File: src/rtl/serial_frame_rx.sv
// Framed serial receiver: start / LSB-first data / optional parity / stop.
// Reassembles a WIDTH-bit word and flags framing and parity errors.
module serial_frame_rx #(
   parameter int unsigned WIDTH  = 8,
   parameter int unsigned PARITY = 0,
   parameter int unsigned CNT_W  = 4
) (
   input  logic             clk,
   input  logic             rst_n,
   input  logic             en,
   input  logic             in,
   output logic [WIDTH-1:0] out,
   output logic             out_vld,
   output logic             err_frame,
   output logic             err_par,
   output logic             busy
);

   localparam logic [2:0] IDLE  = 3'd0;
   localparam logic [2:0] DATA  = 3'd1;
   localparam logic [2:0] PAR   = 3'd2;
   localparam logic [2:0] STOP  = 3'd3;
   localparam logic [2:0] BREAK = 3'd4;

   localparam logic [CNT_W-1:0] LAST_BIT = CNT_W'(WIDTH - 1);
   localparam logic             PAR_EN   = (PARITY != 0);
   localparam logic             PAR_ODD  = (PARITY == 2);

   logic [2:0]       state, state_nxt;
   logic [WIDTH-1:0] shreg, shreg_nxt;
   logic [CNT_W-1:0] cnt, cnt_nxt;
   logic             acc, acc_nxt;
   logic             par_bad, par_bad_nxt;
   logic [WIDTH-1:0] out_nxt;
   logic             vld_nxt, ferr_nxt, perr_nxt;

   // State and registered outputs
   always_ff @(posedge clk or negedge rst_n) begin
      if (!rst_n) begin
         state     <= IDLE;
         shreg     <= '0;
         cnt       <= '0;
         acc       <= 1'b0;
         par_bad   <= 1'b0;
         out       <= '0;
         out_vld   <= 1'b0;
         err_frame <= 1'b0;
         err_par   <= 1'b0;
         busy      <= 1'b0;
      end else begin
         state     <= state_nxt;
         shreg     <= shreg_nxt;
         cnt       <= cnt_nxt;
         acc       <= acc_nxt;
         par_bad   <= par_bad_nxt;
         out       <= out_nxt;
         out_vld   <= vld_nxt;
         err_frame <= ferr_nxt;
         err_par   <= perr_nxt;
         busy      <= (state_nxt != IDLE);
      end
   end

   // Next-state and output decode; nothing advances without a strobe
   always_comb begin
      state_nxt   = state;
      shreg_nxt   = shreg;
      cnt_nxt     = cnt;
      acc_nxt     = acc;
      par_bad_nxt = par_bad;
      out_nxt     = out;
      vld_nxt     = 1'b0;
      ferr_nxt    = 1'b0;
      perr_nxt    = 1'b0;
      if (en) begin
         case (state)
            IDLE: begin
               if (!in) begin
                  state_nxt   = DATA;
                  cnt_nxt     = '0;
                  acc_nxt     = 1'b0;
                  par_bad_nxt = 1'b0;
               end
            end
            DATA: begin
               shreg_nxt = {in, shreg[WIDTH-1:1]};
               acc_nxt   = acc ^ in;
               cnt_nxt   = cnt + 1'b1;
               if (cnt == LAST_BIT) state_nxt = PAR_EN ? PAR : STOP;
            end
            PAR: begin
               par_bad_nxt = par_bad | ((acc ^ in) != PAR_ODD);
               state_nxt   = STOP;
            end
            STOP: begin
               if (in) begin
                  state_nxt = IDLE;
                  if (par_bad) begin
                     perr_nxt = 1'b1;
                  end else begin
                     out_nxt = shreg;
                     vld_nxt = 1'b1;
                  end
               end else begin
                  // Line stuck low: hold off new starts until it returns high
                  state_nxt = BREAK;
                  ferr_nxt  = 1'b1;
                  perr_nxt  = par_bad;
               end
            end
            BREAK: begin
               if (in) state_nxt = IDLE;
            end
            default: state_nxt = IDLE;
         endcase
      end
   end

endmodule
File: config.mk
export PLATFORM = ihp-sg13g2
export DESIGN_NAME = serial_frame_rx
export DESIGN_NICKNAME = d
export VERILOG_FILES = /design/src/rtl/serial_frame_rx.sv
export SDC_FILE = /design/constraint.sdc
export NUM_CORES = 1
export LEC_CHECK = 0
export BUFFER_PORTS_ARGS = -buffer_cell sg13g2_buf_2
export CORE_MARGIN = 30
export CORE_UTILIZATION = 50
export DETAILED_ROUTE_END_ITERATION = 8
export GPL_TIMING_DRIVEN = 0
export HOLD_SLACK_MARGIN = 0.06
export PLACE_DENSITY = 0.76
export SLEW_MARGIN = 20
export SYNTH_ARGS = -nofsm -noshare
export SYNTH_HDL_FRONTEND = slang
export SYNTH_SLANG_ARGS = --single-unit
File: constraint.sdc
create_clock -name clk -period 0.85 [get_ports clk]
set_input_delay 0.1275 -clock clk [delete_from_list [all_inputs] [get_ports clk]]
set_output_delay 0.1275 -clock clk [all_outputs]
set_load 0.01 [all_outputs]
; Word level (Yosys, flattened, before mapping)
; Cells that the tools add are included.
[word_totals]
reg_bits = 29
input_bits = 4
[classes]
n_addsub = 1
eq_ne = 6
mux = 22
bitwise = 3
reduce_logical = 8
[op_table]
columns = cell, n
row1 = two-way mux 3 bit, 5
row2 = case mux 3 bit (5 select lines), 1
row3 = two-way mux 1 bit, 12
row4 = case mux 4 bit (2 select lines), 1
row5 = "equality test 3 x 2 -> 1 bit, second input constant", 2
row6 = AND reduction 3 bit, 2
row7 = "adder 4 x 1 -> 4 bit, second input constant", 1
row8 = "equality test 4 x 3 -> 1 bit, second input constant", 1
row9 = two-way mux 4 bit, 1
row10 = case mux 1 bit (2 select lines), 2
row11 = AND reduction 4 bit, 1
row12 = nonzero test 2 bit, 2
row13 = "equality test 3 x 1 -> 1 bit, second input constant", 1
row14 = "equality test 3 bit, second input constant", 1
row15 = zero test 3 bit, 1
row16 = nonzero test 3 bit, 1
row17 = "inequality test 2 bit, second input constant", 1
row18 = AND reduction 2 bit, 1
row19 = inverter 1 bit, 1
row20 = bitwise OR 1 bit, 1
row21 = bitwise XOR 1 bit, 1

; Depth between registers and ports, before layout
; Gate-level depths: netlist (run 1).
[logic_depth]
ltp_word = 5
depth_mapped = 6
ltp_nobuf = 4

; Worst setup path before layout (run 1)
; OpenSTA, ideal clock, no wires.
[synth_timing]
path_type = flip-flop to flip-flop
startpoint = register state[1]
endpoint = register out[0]
setup_ps = 122
t_arrival_ps = 764
required_time_ps = 728
slack_ps = -35
stages_incl_launch_ff = 5
n_path_buf = 1
synth_period_minus_slack_ps = 885
path_cell_list = dfrbpq_1 -> nand2_1 -> nor4_2 -> buf_4 -> mux2_1
[synth_via]
elab_chain_len = 2
[synth_rtl]
columns = element, line
row1 = start: declaration, 29  ; logic [2:0] state, state_nxt;
row2 = start signal: assignment, 51  ; state <= state_nxt;
row3 = equality test 3 x 2 -> 1 bit, 76  ; case (state)
row4 = AND reduction 4 bit (no source line), -
row5 = end signal: assignment, 56  ; out <= out_nxt;
row6 = end: declaration, 12  ; output logic [WIDTH-1:0] out,
; No other way between the ends.
; A chain may end at the register's enable or synchronous reset.

; Final worst setup path (run 1)
; Same ends and word-level chain as after synthesis.

==> reports/metrics.cfg, run 1 <==
[grt]
track_usage=0.03427
grt_pass1_vias=934
grt_pass1_wl_mm=5.889
grt_max_degree=9
grt_overflow_total=0
grt_antenna_before_repair=0

[synth]
synth.top_cell.area_share=0.6351
syn-num-nets=100
ys_warn_count=1
ys_ff_latch=29
yosysSeqAreaShare=0.6351
ys_top_cells_by_area=dfrbpq_1, mux2_1, o21ai_1
synth.distinct_cells=23
netlist_area_mm2=0.002237
yosysTopAreaCell=dfrbpq_1
avgSynthCellArea_um2=23.30
netlist_instances=96

[critical_path]
cp.buffers_inverters=1
cp-start-kind=register
critical_path.top_delay_family=simple AND/OR/NAND/NOR gates
max_stage_delay_ns=0.21
required_ns=0.97
end_kind=register
reg2reg_depth=4
cp_cell_sequence=nand2_2 -> nor4_2 -> buf_8 -> mux2_1
reg2reg_slack_ns=-0.07
cp_max_fo=8
r2r-end=out[0]
slowest_stage=dfrbpq_2
r2r-start=state[1]
crit_type=register to register
cp.arrival_ns=1.04

[cts]
clk_path_buf_depth=2
h-tree-depth=3
cts_sinks=29
tritoncts=built
insertion_delay_ns=0.23
numCtsBuffers=9
cts_hold_buf=0
cts-root-buf=buf_2
cts.clk_slew.worst_paths_ns=0.06

[timing]
hold_ws_ns=0.08687
setup_viol=19
fin_skew_ns=0.01483
slew_viol_final=0
drv_fanout=0
fin_crit_ns=0.9207
hold_viol_final=0
min_period_over_period=1.083
rsz0062_at_grt=true
clock.fmax_mhz=1086
max-slew-margin-rel=0.9017
tightest_slew_ns=0.2464
worst_slack_ns=-0.07072

[die]
pin_count=16
initial_core_util=0.5256
core-area_mm2=0.004257
num_tap_cells=0
rows=17
die_h_um=126.9
dieArea_mm2=0.01610
fp.dieW_um=126.9

[final_layout]
final_util=0.6449
fin_nets=150
design_area_mm2=0.002745
drive_gt1_frac=0.2517
synthToLayoutAreaGrowth_pct=22.71
n_antenna_cell=0

[route]
post_drt_via_cell_ratio=5.974
vias=902
drt_iter0_markers=70
wl_metal4_um=230
dr.pass1.iters=4
routed_wirelength_mm=3.869
metal3_length_mm=1.765
antenna_left=0
wl_per_cell_um=25.62
drc=0
drt-metal2-wl_mm=1.873

[power_and_ir_drop]
leakagePower_nw=114.6
power.density_mw_per_mm2=1574
peakVddDrop_mv=9.472

[hold_path]
holdPathEnd=err_frame
min_path_type=input port to register
min_path_cells=2
hp-start=in

[run_status]
status=finished, violations left
violations=setup timing

[placed_design]
dp_hpwl_mm=2.475
gp_congestion=0.4698
io_buffers=15
pre_cts_slack_ns=-0.3390
dpl-instance-area_mm2=0.002431

[job]
maxCapViolCount=0

report_power, final:
part / total [mW] / internal (mW) / switching [mW]
logic: 1.02 / 0.610 / 0.408
registers: 2.70 / 2.49 / 0.207
clock network: 0.608 / 0.270 / 0.337
total: 4.32 / 3.37 / 0.953
area by class of cell:
type                       instances  area, µm²
fill                             191       1511
sequential                        29       1428
multi-input combinational         60      734.8
timing repair buffer              41      388.3
clock buffer                      13      110.7
buffer                             1      45.36
inverter                           4      21.77
clock inverter                     3      16.33
worst register-to-register path, stage delays in order, from the launching register on:
cell      delay, ns
dfrbpq_2       0.21
nand2_2        0.08
nor4_2         0.20
buf_8          0.15
mux2_1         0.17
per-layer routing:
| layer | share of wire | global-route usage | up-vias |
|---|---|---|---|
| Metal5 | 0 | 0 | - |
| Metal4 | 0.059 | 0.002013 | 0 |
| Metal3 | 0.46 | 0.05409 | 33 |
| Metal2 | 0.48 | 0.08456 | 401 |
| Metal1 | - | - | 468 |
through the flow:
step,setup TNS [ns],total power [mW],instances
6_report,-0.9147,4.322,151
3_3_place_gp,-0.9476,3.516,111
3_5_place_dp,-4.979,3.569,118
4_1_cts,-0.7510,4.339,148
2_1_floorplan,0,3.282,96
5_1_grt,-1.824,4.518,151
cell families (layout without fill, tap and decap cells):
group	count (synthesis)	after routing	synth area share
simple gates	27	27	0.1200
buf+inv	7	62	0.04299
compound gates	18	18	0.08025
mux	15	15	0.1217
flops	29	29	0.6351
worst max-delay path by stage:
stage                     slack, ns  cells past startpoint       end      from
final                         -0.07                      4    out[0]  state[1]
after global routing          -0.13                      5      busy  state[2]
after CTS                     -0.06                      6  shreg[3]  state[2]
after detailed placement      -0.34                      5    out[0]  state[0]
after global placement        -0.07                      5    out[2]        in
after floorplan              0.0006                      4    out[0]  state[0]
state kept, by name, indices dropped and copies added, names as in the netlist:
signal and flops:
state 3, shreg 8, busy 1, err_frame 1
cnt 4, acc 1, out_vld 1, out 8
par_bad 1, err_par 1
cells in the final DEF, fill, tap and decap left out, types with 2 or more instances in the layout:
master	n
nor3_1	3
nand2_1	4
buf_1	26
a21o_1	3
inv_1	7
a22oi_1	3
nor2_1	2
dfrbpq_1	25
buf_2	25
nor4_2	2
buf_16	2
mux2_1	15
nand2b_1	6
nand3b_1	2
o21ai_1	11
dfrbpq_2	4
cells in the mapped netlist (all sizes together):
cell type,instances
a21o,3
or3,1
nor3,3
buf,3
dfrbpq,29
a22oi,3
nand3b,2
nor2,2
nand2b,7
a21oi,1
inv,4
nand4,1
nor2b,2
or2,1
nor4,2
nand3,1
mux2,15
o21ai,11
nand2,5
what timing repair did:
| item | 4_1_cts | 5_1_grt |
|---|---|---|
| gates resized for setup | 10 | 2 |
| endpoints found under the setup margin | 19 | 23 |
| setup buffers | 15 | 4 |
| pin swaps | 7 | 6 |
No activity file was read; power rests on OpenSTA's default activity.
==> inputs of run 2 (changes only) <==
Settings changed: SETUP_SLACK_MARGIN set to 0.4.
==> run 2 against run 1 <==
  * The run still ends with setup timing unresolved
  * Via count is 8.6% higher
  * Non-clock buffer count is 19 higher
  * Setup slack worse by 0.022 ns
  * Register-to-register slack worse by 0.02 ns
  * Clock power hardly changed
  * Global-route usage is 0.21 points higher
  * Total power is 5.9% higher
  * Critical path depth is 2 higher
  * Sequential share of layout area is 4.8 points lower
  * Routed wire length is 11% higher
  * Critical path type unchanged
  * Largest cell class unchanged
==> reports/metrics.cfg, run 2 (same netlist as run 1, synthesis figures left out) <==
[timing]
fin_tns_setup_ns=-1.524
rsz0062_at_grt=true
hold_viol_final=0
setup_viol=23
drv_fanout=0
fin_skew_ns=0.01245
max-slew-margin-rel=0.9442
tightest_slew_ns=0.1400
fin_crit_ns=0.9432
clock.fmax_mhz=1060
min_period_over_period=1.110
slew_viol_final=0
hold_ws_ns=0.09280
worst_slack_ns=-0.09317

[route]
drt-metal2-wl_mm=2.445
wl_per_cell_um=25.20
vias=980
post_drt_via_cell_ratio=5.765
top_layer_used=Metal4
drt_iter0_markers=70
routed_wirelength_mm=4.284
metal3_length_mm=1.664
drc=0
dr.pass1.iters=5
wl_metal4_um=175
antenna_left=0

[power_and_ir_drop]
peakVddDrop_mv=11.25
p_int_mw=3.537
p_clk_frac=0.132
total_power_mw=4.577
power.density_mw_per_mm2=1511
sw_frac_of_total=0.2271
netSwitchingPower_mw=1.039
combPwrFrac=0.275
leakagePower_nw=105.2
p_seq_frac=0.592

[cts]
h-tree-depth=3
insertion_delay_ns=0.24
cts-root-buf=buf_2
numCtsBuffers=9
tritoncts=built
cts.clk_slew.worst_paths_ns=0.06
cts_sinks=29
clk_path_buf_depth=2

[grt]
track_usage=0.03635
grt_max_degree=9
grt_antenna_before_repair=0
grt_pass1_vias=991
grt_overflow_total=0
grt_pass1_wl_mm=6.278

[final_layout]
design_area_mm2=0.003030
top_regs=out: 8 flops, shreg: 8 flops, cnt: 4 flops
instances_no_fill=170
final_util=0.7119
synthToLayoutAreaGrowth_pct=35.44
fin_nets=169
final_cell_mix=buf_2, buf_1, dfrbpq_1
final_common_cell=buf_2
drive_gt1_frac=0.3471
n_antenna_cell=0

[critical_path]
cp-start-kind=register
crit_type=register to register
end_kind=register
cp_max_fo=8
required_ns=0.96
cp.arrival_ns=1.06

[run_status]
violations=setup timing
status=finished, violations left

[die]
rows=17
pin_count=16
num_tap_cells=0
dieArea_mm2=0.01610
core-area_mm2=0.004257
fp.dieW_um=126.9
die_h_um=126.9
initial_core_util=0.5256

[hold_path]
min_path_type=input port to register

[placed_design]
dp_hpwl_mm=2.506
dpl-instance-area_mm2=0.002439
io_buffers=15
pre_cts_slack_ns=-0.2709
place_inst=118
gp_congestion=0.4743

[job]
maxCapViolCount=0

## run 2: cell count changes in the layout (fill, tap and decap cells not counted), moves of 2 or more
cell / before / now
buf_1: 26 / 29
buf_2: 25 / 34
buf_4: 1 / 4
buf_8: 1 / 4
nor3_1: 3 / 1
nor3_2: 0 / 2
## run 2: final timing paths
kind / startpoint / to / slack (ns) / cells past startpoint
worst min register to register: shreg[7] / shreg[7] / 0.31 / 2
worst min-delay path: in / err_frame / 0.09 / 2
worst max register to register: state[1] / shreg[6] / -0.09 / 6
max in group asynchronous: rst_n / out[4] / 0.42 / 4
min in group asynchronous: rst_n / state[1] / 0.16 / 2
worst max-delay path: state[1] / shreg[6] / -0.09 / 6
## run 2: critical path, cell delays in order (launching register included)
cell      delay (ns)
dfrbpq_2        0.21
nand2b_1        0.12
or2_1           0.14
buf_8           0.08
buf_16          0.07
buf_16          0.07
mux2_1          0.13
## run 2: cell type report
cell class                 instances  area, µm²
fill                             165       1227
multi-input combinational         60      753.0
inverter                           4      23.59
clock inverter                     3      16.33
timing repair buffer              58      613.3
buffer                             3      83.46
clock buffer                      13      110.7
sequential                        29       1430
## run 2: per-layer routing
metal | vias to the layer above | track usage
Metal2 | 441 | 0.09692
Metal4 | 0 | 0.0002876
Metal3 | 35 | 0.05320
Metal1 | 504 | -
Metal5 | - | 0
## run 2: power groups by stage
| stage | sequential (mW) | combinational, mW | clock, mW |
|---|---|---|---|
| floorplan | 2.71 | 0.583 | 0 |
| global placement | 2.72 | 0.811 | 0 |
| detailed placement | 2.74 | 0.851 | 0 |
| CTS | 2.68 | 1.16 | 0.611 |
| global route | 2.75 | 1.36 | 0.659 |
| finish | 2.71 | 1.26 | 0.606 |
## run 2: repair_timing
item,4_1_cts,5_1_grt
pin swaps,7,9
hold buffers,0,0
resized for setup,22,9
setup buffers,27,9
setup endpoints to repair,65,41
==> inputs of run 3 (changes only) <==
Settings changed: SETUP_SLACK_MARGIN 0.4 to not set, TNS_END_PERCENT set to 30.
==> run 3 against run 2 <==
  * The flow still finishes with violations (setup timing)
  * Routed wire length shrank 11%
  * Setup slack worse by 0.0038 ns
  * Fmax down 0.40%
  * Hold slack got worse by 0.0030 ns
  * Combinational power decreased by 17%
  * Clock power fell by 0.7%
  * Die area stayed put
==> reports/metrics.cfg, run 3 (same netlist as run 1, synthesis figures left out) <==
[route]
drt_iter0_markers=71
antenna_left=0
vias=895
metal3_length_mm=1.734
wl_per_cell_um=25.28
wl_metal4_um=209
routed_wirelength_mm=3.792
dr.pass1.iters=4
drt-metal2-wl_mm=1.847
post_drt_via_cell_ratio=5.967
drc=0

[placed_design]
dpl-instance-area_mm2=0.002431
io_buffers=15
gp_congestion=0.4698
dp_hpwl_mm=2.475

[critical_path]
cp_max_fo=4
required_ns=0.97
cp.arrival_ns=1.07
crit_type=register to register
end_kind=register
cp-start-kind=register

[timing]
hold_viol_final=0
fin_tns_setup_ns=-1.373
clock.fmax_mhz=1056
tightest_slew_ns=0.2442
min_period_over_period=1.114
slew_viol_final=0
rsz0062_at_grt=true
setup_viol=22
max-slew-margin-rel=0.9026
fin_crit_ns=0.9470
fin_skew_ns=0.01125
worst_slack_ns=-0.09696
drv_fanout=0

[power_and_ir_drop]
power.density_mw_per_mm2=1578
total_power_mw=4.343
leakagePower_nw=114.7
peakVddDrop_mv=10.55

[cts]
cts.clk_slew.worst_paths_ns=0.06
h-tree-depth=3
tritoncts=built
numCtsBuffers=9
cts_hold_buf=0
insertion_delay_ns=0.23
clk_path_buf_depth=2
cts_sinks=29
cts-root-buf=buf_2

[die]
die_h_um=126.9
dieArea_mm2=0.01610
pin_count=16
fp.dieW_um=126.9
initial_core_util=0.5256
core-area_mm2=0.004257
num_tap_cells=0
rows=17

[run_status]
status=finished, violations left
violations=setup timing

[hold_path]
min_path_type=input port to register

[final_layout]
synthToLayoutAreaGrowth_pct=23.03
drive_gt1_frac=0.2533
fillers=191
fin_nets=149
final_util=0.6466
n_antenna_cell=0
top_regs=out: 8 flops, shreg: 8 flops, cnt: 4 flops
design_area_mm2=0.002752
final_cell_mix=dfrbpq_1, buf_2, buf_1
final_common_cell=dfrbpq_1

[grt]
grt_max_degree=9
grt_antenna_before_repair=0
track_usage=0.03358
grt_pass1_wl_mm=5.716
grt_overflow_total=0
grt_pass1_vias=925

[job]
maxCapViolCount=0

-- run 3: worst paths after layout --
path,startpoint,to,slack (ns),cells past startpoint
max reg2reg,state[0],cnt[3],-0.1,6
max,state[0],cnt[3],-0.1,6
min in group asynchronous,rst_n,state[0],0.19,2
min,in,err_frame,0.09,2
max in group asynchronous,rst_n,shreg[4],0.22,4
min reg2reg,shreg[7],shreg[7],0.31,2
-- run 3: repair_timing --
item / 4_1_cts / 5_1_grt
pin swaps: 7 / 3
setup buffers: 11 / 6
resized for setup: 10 / 1
setup endpoints to repair: 19 / 20
cloned: 0 / 0
-- run 3: final cells by class --
cell class                      instances  area, µm²  share of cell area
Inverter                                4      21.77            0.007910
Timing Repair Buffer                   39      373.8              0.1358
Clock buffer                           13      110.7             0.04021
Clock inverter                          3      16.33            0.005933
Buffer                                  2      68.95             0.02505
Multi-Input combinational cell         60      734.8              0.2670
Sequential cell                        29       1426              0.5181
-- run 3: metal layers --
metal	global-route usage	share of wire
Metal2	0.08312	0.49
Metal4	0.001438	0.055
Metal3	0.05320	0.46
Metal5	0	0
-- run 3: where the power goes --
part	switching [mW]	internal, mW	total (mW)
combinational	0.408	0.640	1.05
clock	0.332	0.270	0.602
sequential	0.208	2.48	2.69
total	0.949	3.39	4.34
-- run 3: worst max-delay path: stages (launching register included) --
cell and delay [ns]:
dfrbpq_2 0.22, buf_2 0.09, nand2b_1 0.08, nand3b_1 0.14, buf_1 0.10, a21o_1 0.10
a21o_1 0.11
-- run 3: metrics by stage --
stage | cells | hold WS, ns | worst slack (ns)
4_1_cts | 144 | 0.07036 | -0.07299
3_5_place_dp | 118 | 0.2980 | -0.3390
6_report | 150 | 0.08975 | -0.09696
5_1_grt | 150 | 0.07089 | -0.1333
2_1_floorplan | 96 | 0.1929 | 0.0006418
3_3_place_gp | 111 | 0.2849 | -0.07190
